`src/rtl/dds_sweep_ctrl.sv`:
```
// Frequency-sweep sequencer for the sin/cos DDS: steps the DDS frequency word
// from a start value to a stop value, holding each point for a programmable dwell.
module dds_sweep_ctrl #(
    parameter bit PHASE_SYNC = 1'b1,
    parameter bit STEP_RST   = 1'b0
) (
    input  logic        clk_100M,
    input  logic        rst_n,
    input  logic        start,
    input  logic        stop,
    input  logic        repeat_en,
    input  logic [24:0] f_start,
    input  logic [24:0] f_stop,
    input  logic [24:0] f_step,
    input  logic [23:0] dwell,
    output logic [24:0] fre,
    output logic        phase_rst,
    output logic        busy,
    output logic        done,
    output logic [15:0] point_idx
);

    typedef enum logic {S_IDLE, S_DWELL} state_t;

    state_t      r_state, w_state_nxt;

    logic [24:0] r_cfg_start, r_cfg_stop, r_cfg_step;
    logic [23:0] r_dwell_m1, r_cnt;
    logic        r_down, r_repeat, r_single, r_last;
    logic [24:0] r_fre;
    logic        r_phase_rst, r_busy, r_done;
    logic [15:0] r_idx;

    logic [24:0] w_cfg_start, w_cfg_stop, w_cfg_step;
    logic [23:0] w_dwell_m1, w_cnt;
    logic        w_down, w_repeat, w_single, w_last;
    logic [24:0] w_fre;
    logic        w_phase_rst, w_busy, w_done;
    logic [15:0] w_idx;

    logic [25:0] w_sum;
    logic        w_clamp;

    // One extra bit keeps the step from wrapping; a set MSB on a down step means it went below zero.
    assign w_sum   = r_down ? ({1'b0, r_fre} - {1'b0, r_cfg_step})
                            : ({1'b0, r_fre} + {1'b0, r_cfg_step});
    assign w_clamp = r_down ? (w_sum[25] || (w_sum <= {1'b0, r_cfg_stop}))
                            : (w_sum >= {1'b0, r_cfg_stop});

    always_ff @(posedge clk_100M or negedge rst_n) begin
        if (!rst_n) begin
            r_state <= S_IDLE;
        end else begin
            r_state <= w_state_nxt;
        end
    end

    always_comb begin
        w_state_nxt = r_state;
        w_cfg_start = r_cfg_start;
        w_cfg_stop  = r_cfg_stop;
        w_cfg_step  = r_cfg_step;
        w_dwell_m1  = r_dwell_m1;
        w_cnt       = r_cnt;
        w_down      = r_down;
        w_repeat    = r_repeat;
        w_single    = r_single;
        w_last      = r_last;
        w_fre       = r_fre;
        w_busy      = r_busy;
        w_idx       = r_idx;
        w_phase_rst = 1'b0;
        w_done      = 1'b0;

        if (stop) begin
            w_state_nxt = S_IDLE;
            w_busy      = 1'b0;
        end else begin
            case (r_state)
                S_IDLE: begin
                    if (start) begin
                        w_state_nxt = S_DWELL;
                        w_cfg_start = f_start;
                        w_cfg_stop  = f_stop;
                        w_cfg_step  = f_step;
                        w_down      = (f_stop < f_start);
                        w_repeat    = repeat_en;
                        w_single    = (f_start == f_stop) || (f_step == '0);
                        w_last      = (f_start == f_stop) || (f_step == '0);
                        w_dwell_m1  = (dwell == '0) ? '0 : dwell - 24'd1;
                        w_cnt       = (dwell == '0) ? '0 : dwell - 24'd1;
                        w_fre       = f_start;
                        w_idx       = '0;
                        w_busy      = 1'b1;
                        w_phase_rst = PHASE_SYNC;
                    end
                end
                S_DWELL: begin
                    if (r_cnt != '0) begin
                        w_cnt = r_cnt - 24'd1;
                    end else if (!r_last) begin
                        w_fre       = w_clamp ? r_cfg_stop : w_sum[24:0];
                        w_last      = w_clamp;
                        w_idx       = (r_idx == '1) ? r_idx : r_idx + 16'd1;
                        w_cnt       = r_dwell_m1;
                        w_phase_rst = STEP_RST;
                    end else if (r_repeat) begin
                        w_fre       = r_cfg_start;
                        w_last      = r_single;
                        w_idx       = '0;
                        w_cnt       = r_dwell_m1;
                        w_phase_rst = PHASE_SYNC;
                    end else begin
                        w_state_nxt = S_IDLE;
                        w_busy      = 1'b0;
                        w_done      = 1'b1;
                    end
                end
                default: w_state_nxt = S_IDLE;
            endcase
        end
    end

    always_ff @(posedge clk_100M or negedge rst_n) begin
        if (!rst_n) begin
            r_cfg_start <= '0;
            r_cfg_stop  <= '0;
            r_cfg_step  <= '0;
            r_dwell_m1  <= '0;
            r_cnt       <= '0;
            r_down      <= 1'b0;
            r_repeat    <= 1'b0;
            r_single    <= 1'b0;
            r_last      <= 1'b0;
            r_fre       <= '0;
            r_phase_rst <= 1'b0;
            r_busy      <= 1'b0;
            r_done      <= 1'b0;
            r_idx       <= '0;
        end else begin
            r_cfg_start <= w_cfg_start;
            r_cfg_stop  <= w_cfg_stop;
            r_cfg_step  <= w_cfg_step;
            r_dwell_m1  <= w_dwell_m1;
            r_cnt       <= w_cnt;
            r_down      <= w_down;
            r_repeat    <= w_repeat;
            r_single    <= w_single;
            r_last      <= w_last;
            r_fre       <= w_fre;
            r_phase_rst <= w_phase_rst;
            r_busy      <= w_busy;
            r_done      <= w_done;
            r_idx       <= w_idx;
        end
    end

    assign fre       = r_fre;
    assign phase_rst = r_phase_rst;
    assign busy      = r_busy;
    assign done      = r_done;
    assign point_idx = r_idx;

endmodule

```
`config.mk`:
```
export PLATFORM = ihp-sg13g2
export DESIGN_NAME = dds_sweep_ctrl
export DESIGN_NICKNAME = d
export VERILOG_FILES = /design/src/rtl/dds_sweep_ctrl.sv
export SDC_FILE = /design/constraint.sdc
export NUM_CORES = 1
export LEC_CHECK = 0
export ABC_AREA = 0
export BUFFER_PORTS_ARGS = -buffer_cell sg13g2_buf_2
export CORE_UTILIZATION = 28
export CTS_CLUSTER_SIZE = 4
export DETAILED_ROUTE_END_ITERATION = 8
export PLACE_DENSITY_LB_ADDON = 0.25
export SYNTH_ARGS = -nofsm -noshare
export SYNTH_HDL_FRONTEND = slang
export SYNTH_SLANG_ARGS = --single-unit
```
`constraint.sdc`:
```
create_clock -name clk_100M -period 5.8 [get_ports clk_100M]
set_input_delay 0.58 -clock clk_100M [delete_from_list [all_inputs] [get_ports clk_100M]]
set_output_delay 0.58 -clock clk_100M [all_outputs]
set_load 0.02 [all_outputs]
```
Yosys cells after proc, flatten, opt, wreduce, memory -nomap -nowiden:

Cells that the tools add are included.

* register bits after elaboration: 172
* output and inout bits: 44

* add/sub/neg operators: 5
* order comparisons: 3
* equal/unequal tests: 11
* muxes and demuxes: 46
* bitwise logic cells: 2
* reduce and logical (&&, ||, !) cells: 11

Operators with widths (count)
* 2-to-1 mux 25 bit: 5
* 2-to-1 mux 24 bit: 5
* 2-to-1 mux 16 bit: 5
* case mux 25 bit (2 select lines): 1
* case mux 24 bit (2 select lines): 1
* subtractor 24 x 1 -> 24 bit (second input constant): 2
* case mux 16 bit (2 select lines): 1
* adder 25 x 25 -> 26 bit: 1
* greater-or-equal comparator 26 x 25 -> 1 bit: 1
* <= comparator 26 x 25 -> 1 bit: 1
* 2-to-1 mux 26 bit: 1
* subtractor 25 x 25 -> 26 bit: 1
* equality test 25 bit: 1
* logical NOT 25 bit: 1
* less-than comparator 25 bit: 1
* logical NOT 24 bit: 1
* nonzero test 24 bit: 1
* 2-to-1 mux 1 bit: 23
* adder 16 x 1 -> 16 bit (second input constant): 1
* equality test 16 bit (second input constant): 1
* != test 3 bit (second input constant): 5
* AND reduction 3 bit: 3
* case mux 1 bit (2 select lines): 4
* AND reduction 4 bit: 2
* 6 further kinds: 9

Logic depth before layout (Yosys ltp):

Gate-level depths: netlist of run 1.

* depth after elaboration: 9
* mapped depth: 31

Least setup slack after synthesis of run 1:

Ideal clock, no wire load.

* path type: input to register
* from: in dwell[0]
* to: reg r_cnt[20]
* library setup time: 0.123 ns
* arrival time: 3.226 ns
* required time: 5.677 ns
* path slack: 2.451 ns
* cell stages on the path: 26
* path buffers: 6
* cells stage by stage: buf_4 -> or3_1 -> buf_2 -> or3_1 -> buf_2 -> nor3_2 -> nor2b_1 -> nor2b_1 -> nor2b_1 -> nor2b_1 -> nand2b_2 -> nor3_1 -> nand2b_2 -> nor3_2 -> nand2b_2 -> or2_1 -> buf_4 -> nor3_1 -> nand2b_1 -> buf_2 -> nor3_1 -> buf_2 -> nand2b_1 -> nand2_1 -> o21ai_1 -> o21ai_1

* word-level cells in the longest chain between the ends: 4

RTL lines
* start, declared: RTL line 15 `input logic [23:0] dwell,`
* subtractor 24 x 1 -> 24 bit / logical NOT 24 bit (equally long branches): RTL line 91 `w_cnt = (dwell == '0) ? '0 : dwell - 24'd1;`
* 2-to-1 mux 24 bit *: RTL line 91
* 2-to-1 mux 24 bit *: RTL line 81 `if (start) begin`
* case mux 24 bit (2 select lines) *: RTL line 79 `case (r_state)`
* end signal, assigned: RTL line 145 `r_cnt <= w_cnt;`
* end, declared: RTL line 28 `logic [23:0] r_dwell_m1, r_cnt;`

Mark *: on every way between the ends. The rest lies on a longest branch, timed or not. The select of a mux whose other input is x is not followed.
A chain may end at the register's enable or synchronous reset.

Worst setup path after layout of run 1:

* from: reg r_cfg_step[1]
* to: reg r_fre[22] (netlist: fre[22])

* word-level cells in the longest chain between the ends: 9

RTL lines
* start, declared: RTL line 27 `logic [24:0] r_cfg_start, r_cfg_stop, r_cfg_step;`
* start signal, assigned: RTL line 143 `r_cfg_step <= w_cfg_step;`
* adder 25 x 25 -> 26 bit / subtractor 25 x 25 -> 26 bit (equally long branches): RTL line 46, 45
* 2-to-1 mux 26 bit *: RTL line 45 `assign w_sum = r_down ? ({1'b0, r_fre} - {1'b0, r_cfg_step})`
* <= comparator 26 x 25 -> 1 bit: RTL line 47 `assign w_clamp = r_down ? (w_sum[25] || (w_sum <= {1'b0, r_cfg_stop}))`
* logical OR 1 bit: RTL line 47
* 2-to-1 mux 1 bit: RTL line 47
* 2-to-1 mux 25 bit *: RTL line 102 `w_fre = w_clamp ? r_cfg_stop : w_sum[24:0];`
* 2-to-1 mux 25 bit *: RTL line 101 `end else if (!r_last) begin`
* 2-to-1 mux 25 bit *: RTL line 99 `if (r_cnt != '0) begin`
* case mux 25 bit (2 select lines) *: RTL line 79
* end signal, assigned: RTL line 150 `r_fre <= w_fre;`
* end, declared: RTL line 30 `logic [24:0] r_fre;`

Marked as above.

==> flow_metrics.tcl, run 1 <==
set metrics [dict create \
    status "finished, violations left" \
    violations "max-fanout violations" \
    drc 0 \
    ys_ff_latch 172 \
    clkTransAtPathRegs_ps 20 \
    cp-start-kind "register" \
    slew_viol_final 0 \
    power_mw 6.32 \
    die_area_mm2 0.112 \
    overflow 0 \
    timing.setup.tns_ps 0 \
    netlist_area_mm2 0.0251 \
    reg2reg_from "r_cfg_step[1]$_DFFE_PN0P_" \
    dpl_worst_slack_ps 1210 \
    fin_hold_ws_ps 282 \
    wl_per_cell_um 32.0 \
    hold_class "register to register" \
    r2r_slack_ps 1180 \
    coreArea_mm2 0.0882 \
    yosysSeqAreaShare_pct 33.5 \
    syn_inst 1859 \
    yosys.area.top_type_share_pct 33.5 \
    cp.arrival_ps 4780 \
    instances_no_fill 2012 \
    yosys-top-cells-count "o21ai_1, dfrbpq_1, a21oi_1" \
    gp_congestion 0.508 \
    cts-resized-gates 0 \
    numCtsBuffers 49 \
    drv_fanout 1 \
    grt_pass1_wl_um 96400 \
    cts_tree "built" \
    power_frac_comb_pct 39.3 \
    cts_buffer_depth 3 \
    io_pins 148 \
    worstMarginPinSlew_ps 506 \
    peakVddDrop_mv 8.84 \
    tapCellCount 0 \
    viasPerCell 6.55 \
    synth.largest_area_cell "dfrbpq_1" \
    drive_above_1_share_pct 11.5 \
    clk_latency_ps 300 \
    p_per_area_mw_per_mm2 227 \
    leakage_nw 3900 \
    totalWireLength_um 64400 \
    required_ps 5960 \
    reg2reg_depth 25 \
    synth.area.top_cells "dfrbpq_1, o21ai_1, a21oi_1" \
    syn_to_final_growth_pct 10.9 \
    slowest_stage "nor3_1" \
    power.switching_mw 2.12 \
    cts_setup_buffers 0 \
    crit_top_cell "a221oi_1" \
    clkPwrFrac_pct 27.4 \
    root_buffer "buf_16" \
    max-cap-violations 0 \
    start_util_pct 28.5 \
    fmax_ghz 0.217 \
    grt_max_degree 17 \
    p_int_mw 4.20 \
    synth.distinct_cells 40 \
    final.period_utilization_pct 79.6 \
    skew_ps 7.96 \
    grt_pass1_vias 13597 \
    setup_viol 0 \
    cts_hold_buf 0 \
    groute.usage.overall_pct 7.45 \
    end_kind "register" \
    antenna_found_initial 0 \
    critical_path.max_stage_delay_ps 430 \
    switching_share_pct 33.5 \
    dp_hpwl_um 52200 \
    die_h_um 335 \
    r2r-end "fre[22]$_DFFE_PN0P_" \
    synthMostInstantiatedCell "o21ai_1" \
    worst-setup-path-type "register to register" \
    drt_first_iter_violations 643 \
    synth_ff_type "dfrbpq_1" \
    seqPwrFrac_pct 33.4 \
    min_delay_path_depth 2 \
    dr.pass1.iters 4 \
    layout_setup_ws_ps 1180 \
    final_nets 2106 \
    place_inst 1951 \
    yosysWarnings 1 \
    htreeDepth 5 \
    syn_avg_cell_area_um2 13.5 \
    relSlewSlack_pct 79.8 \
    io_buffers 147 \
    dieWidth_um 335 \
    antenna_cells 0 \
    rows 78 \
    finalHoldViolCount 0 \
    synthesis.nets 1963 \
    rsz0062_at_grt "false" \
    layout_min_cycle_time_ps 4620 \
    ant_nets 0 \
    min_from "r_cfg_start[2]$_DFFE_PN0P_" \
    critPathMaxFanout 8 \
    vias 13169 \
    clock-sinks 172 \
    worstHoldEndpoint "r_cfg_start[2]$_DFFE_PN0P_" \
]
-- flip-flops by register name (all words and copies together), names as in the netlist, 16 cells and up --
signal and flops:
r_cfg_step 25, r_cnt 24, point_idx 16, r_cfg_start 25
fre 25, r_cfg_stop 25, r_dwell_m1 24
-- through the flow --
stage	util, %	cell area, um^2
finish	31.6	27900
global route	31.6	27900
CTS	31.6	27900
detailed placement	29.0	25600
global placement	29.0	25600
floorplan	-	25100
-- power by group through the flow --
stage          Combinational [mW]  Clock (mW)  Sequential (mW)
6_report                     2.48        1.73             2.11
2_1_floorplan                2.04           0             2.04
4_1_cts                      2.48        1.74             2.11
5_1_grt                      2.75        1.79             2.14
3_5_place_dp                 2.46           0             2.12
3_3_place_gp                 2.45           0             2.12
-- worst max path at each step --
stage,end,startpoint,cells past startpoint,slack (ps)
after floorplan,r_cnt[20]$_DFFE_PN0P_,dwell[0],26,2450
after global placement,fre[20]$_DFFE_PN0P_,r_cfg_step[0]$_DFFE_PN0P_,25,1360
after detailed placement,fre[20]$_DFFE_PN0P_,r_cfg_step[1]$_DFFE_PN0P_,25,1210
after CTS,fre[21]$_DFFE_PN0P_,r_cfg_step[1]$_DFFE_PN0P_,25,1170
after global routing,fre[21]$_DFFE_PN0P_,r_cfg_step[0]$_DFFE_PN0P_,23,690
final,fre[22]$_DFFE_PN0P_,r_cfg_step[1]$_DFFE_PN0P_,25,1180
-- critical path: cells and delay by family (launching register included) --
kind | cells | cell delay [ps]
flops | 1 | 210
buf+inv | 4 | 930
mux | 1 | 220
compound gates | 11 | 1330
simple gates | 8 | 1730
xor+xnor | 1 | 70
-- cell type report --
cell class | instances | area, um^2
repair buffers | 300 | 2450
fillers | 5936 | 60300
clock buffers | 49 | 2220
flip-flops and latches | 172 | 8430
clock inverters | 12 | 65.3
inverters | 110 | 602
multi-input cells | 1369 | 14100
-- logic make-up (layout without fill, tap and decap cells) --
| kind of cell | count (synthesis) | count (layout) | synth area share (%) |
|---|---|---|---|
| simple gates | 677 | 677 | 24.3 |
| compound gates | 503 | 503 | 19.9 |
| buf+inv | 318 | 471 | 10.3 |
| flops | 172 | 172 | 33.5 |
| xor+xnor | 118 | 118 | 6.82 |
| mux | 71 | 71 | 5.13 |
-- layout by cell type, fill, tap and decap left out, types with 65 or more instances in the layout --
cell,n
nand2_1,147
xnor2_1,83
buf_2,148
buf_1,152
a21oi_1,157
nor3_1,65
inv_1,120
dfrbpq_1,172
o21ai_1,221
mux2_1,71
nor2_1,145
-- per-layer routing --
| metal | GRT usage [%] | routed length, um | vias up | part of all wire (%) |
|---|---|---|---|---|
| Metal5 | 0 | 8 | - | 0.012 |
| Metal4 | 0.144 | 1750 | 2 | 2.7 |
| Metal3 | 13.0 | 30900 | 232 | 48 |
| Metal1 | - | - | 6755 | - |
| Metal2 | 17.0 | 31700 | 6180 | 49 |
No activity file was read; power rests on OpenSTA's default activity.
==> run 2: changes to the inputs <==
==> constraint.sdc (replaced) <==
create_clock -name clk_100M -period 3.7 [get_ports clk_100M]
set_input_delay 0.37 -clock clk_100M [delete_from_list [all_inputs] [get_ports clk_100M]]
set_output_delay 0.37 -clock clk_100M [all_outputs]
set_load 0.02 [all_outputs]
==> flow_metrics.tcl, run 2 (synthesized netlist as in run 1, its figures left out) <==
set metrics [dict create \
    fmax_ghz 0.284 \
    rsz0062_at_grt "true" \
    final_nets 2240 \
    setup_viol 0 \
    max-cap-violations 0 \
    clkPwrFrac_pct 25.8 \
    drt-metal2-wl_um 33100 \
    seqCellArea_mm2 0.00844 \
    antenna_cells 0 \
    drive_above_1_share_pct 14.8 \
    clk_latency_ps 300 \
    io_pins 148 \
    die_area_mm2 0.112 \
    reg2reg_depth 27 \
    finalHoldViolCount 0 \
    cts_tree "built" \
    root_buffer "buf_16" \
    end_kind "register" \
    antenna_found_initial 0 \
    status "finished, violations left" \
    tapCellCount 0 \
    peakVddDrop_mv 9.23 \
    required_ps 3880 \
    route.metal4.wl_um 1640 \
    violations "max-fanout violations" \
    skew_ps 6.96 \
    power.switching_mw 3.46 \
    r2r_slack_ps 180 \
    rows 78 \
    n_fill_cell 5875 \
    drt_first_iter_violations 697 \
    r2r-end "fre[14]$_DFFE_PN0P_" \
    grt_max_degree 17 \
    clkTransAtPathRegs_ps 20 \
    grt_pass1_vias 14037 \
    dr.pass1.iters 4 \
    io_buffers 147 \
    critPathMaxFanout 7 \
    layout_min_cycle_time_ps 3520 \
    dp_hpwl_um 53200 \
    slew_viol_final 0 \
    seqPwrFrac_pct 31.5 \
    cp-start-kind "register" \
    layout_common_cells "buf_1, o21ai_1, buf_2, dfrbpq_1, a21oi_1" \
    totalWireLength_um 66500 \
    grt_pass1_wl_um 98300 \
    groute.usage.overall_pct 7.59 \
    startpoint "r_cfg_step[2]$_DFFE_PN0P_" \
    start_util_pct 28.5 \
    clock-sinks 172 \
    dr_wl_metal3_um 31700 \
    switching_share_pct 32.9 \
    coreArea_mm2 0.0882 \
    relSlewSlack_pct 75.1 \
    critPathCapture "fre[14]$_DFFE_PN0P_" \
    viasPerCell 6.43 \
    dieWidth_um 335 \
    leakage_nw 3820 \
    gp_congestion 0.508 \
    syn_to_final_growth_pct 17.1 \
    p_per_area_mw_per_mm2 357 \
    htreeDepth 5 \
    min_from "f_step[18]" \
    vias 13805 \
    numCtsBuffers 49 \
    overflow 0 \
    hold_class "input port to register" \
    fin_hold_ws_ps 243 \
    multi_input_area_mm2 0.0142 \
    final_common_cell "buf_1" \
    power_frac_comb_pct 42.7 \
    cts_buffer_depth 3 \
    die_h_um 335 \
    drc 0 \
    p_int_mw 7.05 \
    final.period_utilization_pct 95.2 \
    power_mw 10.5 \
    worst-setup-path-type "register to register" \
    wl_per_cell_um 31.0 \
    reg2reg_from "r_cfg_step[2]$_DFFE_PN0P_" \
    worstMarginPinSlew_ps 624 \
    ant_nets 0 \
    cp.arrival_ps 3700 \
    drv_fanout 1 \
]
run 2: changes by cell type in the layout (fill, tap and decap cells not counted), sizes merged:
cell	previous run	this run
buf	349	483
run 2: cell type report:
| type | count | share of cell area [%] |
|---|---|---|
| clock inverter | 12 | 0.222 |
| multi-input combinational | 1369 | 48.4 |
| inverter | 110 | 2.05 |
| clock buffer | 49 | 7.55 |
| sequential | 172 | 28.7 |
| timing repair buffer | 434 | 13.1 |
run 2: worst min-delay path by stage:
stage / cells past startpoint / to
floorplan: 2 / r_cfg_start[23]$_DFFE_PN0P_
global placement: 2 / r_cfg_start[23]$_DFFE_PN0P_
detailed placement: 2 / r_cfg_start[23]$_DFFE_PN0P_
CTS: 2 / busy$_DFFE_PN0P_
global route: 3 / r_cfg_step[18]$_DFFE_PN0P_
finish: 3 / r_cfg_step[18]$_DFFE_PN0P_
run 2: layer usage:
metal	global-route usage (%)	share of wire, %	vias up
Metal1	-	-	7040
Metal2	17.4	50	6500
Metal3	13.1	48	263
Metal4	0.144	2.5	2
Metal5	0	0.0060	-
run 2: critical path: stages, from the launching register on:
cell and delay (ps):
dfrbpq_2 200, nor3_2 180, buf_2 130, buf_8 80, nand2_2 80, buf_1 100
a22oi_1 110, a221oi_1 130, or4_1 230, a21o_1 130, a21oi_2 140, a21oi_1 110
nor4_2 120, buf_2 130, nor4_2 40, nor4_2 190, a21o_1 130, o21ai_1 80
xnor2_1 130, nand2_1 70, and3_2 160, a221oi_1 70, nand2b_2 130, nor2_2 80
buf_8 100, buf_16 80, mux2_1 150, a21o_1 120
run 2: power groups by stage:
stage               clock network [mW]  registers (mW)  logic (mW)
floorplan                            0            3.19        3.20
global placement                     0            3.31        4.11
detailed placement                   0            3.32        4.13
CTS                               2.74            3.30        4.21
global route                      2.83            3.35        4.92
finish                            2.71            3.31        4.49
run 2: metrics by stage:
step	area (um^2)	worst slack, ps	std cells	util, %	TNS [ps]
CTS	28700	2.18	2102	32.6	0
global route	29400	-55.2	2146	33.4	-791
global placement	26400	118	2036	29.9	0
finish	29400	176	2146	33.4	0
detailed placement	26400	-127	2038	29.9	-2490
floorplan	25100	441	1859	-	0
run 2: what timing repair did:
item                                    in CTS  in global routing
pin swaps                                    4                 53
resized for setup                            3                 53
hold buffers                                 0                  0
setup buffers                                3                 47
endpoints found under the setup margin      26                 31
==> run 3: changes to the inputs <==
--- a/config.mk
+++ b/config.mk
@@ -7,10 +7,13 @@
 export LEC_CHECK = 0
 export ABC_AREA = 0
 export BUFFER_PORTS_ARGS = -buffer_cell sg13g2_buf_2
+export CORE_ASPECT_RATIO = 1.1
 export CORE_UTILIZATION = 28
+export CTS_CLUSTER_DIAMETER = 40
 export CTS_CLUSTER_SIZE = 4
 export DETAILED_ROUTE_END_ITERATION = 8
 export PLACE_DENSITY_LB_ADDON = 0.25
+export SLEW_MARGIN = 5
 export SYNTH_ARGS = -nofsm -noshare
 export SYNTH_HDL_FRONTEND = slang
 export SYNTH_SLANG_ARGS = --single-unit
==> flow_metrics.tcl, run 3 (synthesized netlist as in run 1, its figures left out) <==
set metrics [dict create \
    status "finished, violations left" \
    violations "max-fanout violations" \
    drt_first_iter_violations 853 \
    leakage_nw 3830 \
    power_frac_comb_pct 43.5 \
    p_int_mw 7.13 \
    rows 82 \
    slew_viol_final 0 \
    relSlewSlack_pct 74.2 \
    seqPwrFrac_pct 31.1 \
    antenna_found_initial 0 \
    wl_per_cell_um 31.2 \
    skew_ps 18.3 \
    numCtsBuffers 49 \
    tapCellCount 0 \
    die_h_um 349 \
    gp_congestion 0.504 \
    clkPwrFrac_pct 25.4 \
    clkTransAtPathRegs_ps 20 \
    layout_common_cells "buf_1, o21ai_1, buf_2, dfrbpq_1, a21oi_1" \
    grt_pass1_vias 13800 \
    grt_max_degree 17 \
    root_buffer "buf_16" \
    fmax_ghz 0.275 \
    setup_viol 0 \
    worst-setup-path-type "register to register" \
    end_kind "register" \
    drv_fanout 1 \
    cts_buffer_depth 3 \
    peakVddDrop_mv 8.07 \
    power.switching_mw 3.53 \
    cp-start-kind "register" \
    io_buffers 147 \
    cts_hold_buf 0 \
    clock-sinks 172 \
    crit_top_cell "a21o_1" \
    syn_to_final_growth_pct 17.3 \
    slowest_stage "dfrbpq_2" \
    dp_hpwl_um 53900 \
    start_util_pct 28.4 \
    layout_min_cycle_time_ps 3640 \
    dieWidth_um 321 \
    required_ps 3880 \
    finalHoldViolCount 0 \
    cp.arrival_ps 3820 \
    dr.pass1.iters 4 \
    grt_pass1_wl_um 99200 \
    rsz0062_at_grt "true" \
    drive_above_1_share_pct 14.7 \
    die_area_mm2 0.112 \
    coreArea_mm2 0.0884 \
    vias 13746 \
    design_area_mm2 0.0295 \
    antenna_cells 0 \
    final_common_cell "buf_1" \
    final_nets 2249 \
    critical_path.max_stage_delay_ps 210 \
    groute.usage.overall_pct 7.69 \
    drc 0 \
    worstMarginPinSlew_ps 647 \
    clk_latency_ps 310 \
    switching_share_pct 33.1 \
    max-cap-violations 0 \
    ant_nets 0 \
    place_area_mm2 0.0265 \
    p_per_area_mw_per_mm2 362 \
    critPathMaxFanout 6 \
    totalWireLength_um 67200 \
    final.period_utilization_pct 98.4 \
    hold_class "input port to register" \
    io_pins 148 \
    viasPerCell 6.38 \
    overflow 0 \
    timing.setup.tns_ps 0 \
    cts_tree "built" \
    htreeDepth 5 \
]
run 3: final cells by class:
type	count	area [um^2]
clock inverters	12	65.3
fillers	5937	58900
repair buffers	443	3860
flip-flops and latches	172	8440
clock buffers	49	2220
inverters	110	602
multi-input cells	1369	14300
run 3: power groups by stage:
| stage | logic [mW] | clock network, mW | registers, mW |
|---|---|---|---|
| after floorplan | 3.20 | 0 | 3.19 |
| after global placement | 4.25 | 0 | 3.32 |
| after detailed placement | 4.28 | 0 | 3.33 |
| after CTS | 4.32 | 2.73 | 3.31 |
| after global routing | 5.09 | 2.83 | 3.36 |
| final | 4.63 | 2.71 | 3.32 |
run 3: metrics by stage:
stage,utilization [%],hold slack (ps),cells,setup slack [ps],power (mW)
floorplan,-,263,1859,441,6.40
global placement,30.0,278,2050,67.4,7.57
detailed placement,30.0,283,2050,-15.9,7.60
CTS,32.6,143,2111,2.06,10.4
global route,33.4,163,2155,-185,11.3
finish,33.4,233,2155,60.4,10.7
run 3: timing repair:
action,in CTS,in global routing
endpoints found under the setup margin,9,35
resized for setup,2,56
endpoints found under the hold margin,0,0
pin swaps,1,53
setup buffers,0,45
run 3: path summary, 6_finish.rpt:
check	startpoint	end	slack (ps)	cells after the start
setup reg to reg	r_cfg_step[2]$_DFFE_PN0P_	fre[24]$_DFFE_PN0P_	60	28
min in group asynchronous	rst_n	r_cfg_start[2]$_DFFE_PN0P_	370	1
max in group asynchronous	rst_n	r_cnt[9]$_DFFE_PN0P_	2330	5
hold reg to reg	r_single$_DFFE_PN0P_	r_single$_DFFE_PN0P_	290	2
setup / recovery	r_cfg_step[2]$_DFFE_PN0P_	fre[24]$_DFFE_PN0P_	60	28
hold / removal	f_step[8]	r_cfg_step[8]$_DFFE_PN0P_	230	3
run 3: routing by layer:
| layer | vias up | share of wire, % | GRT usage, % | wire, um |
|---|---|---|---|---|
| Metal5 | - | 0 | 0 | 0 |
| Metal4 | 0 | 3.1 | 0.114 | 2050 |
| Metal1 | 7047 | - | - | - |
| Metal3 | 320 | 45 | 12.5 | 30200 |
| Metal2 | 6379 | 52 | 18.7 | 34900 |
run 3: worst max-delay path, delay by kind of cell (launching register included):
kind	cells	cell delay, ps
buf+inv	7	700
mux	1	160
compound gates	9	1190
flops	1	210
xor+xnor	2	180
simple gates	9	1080
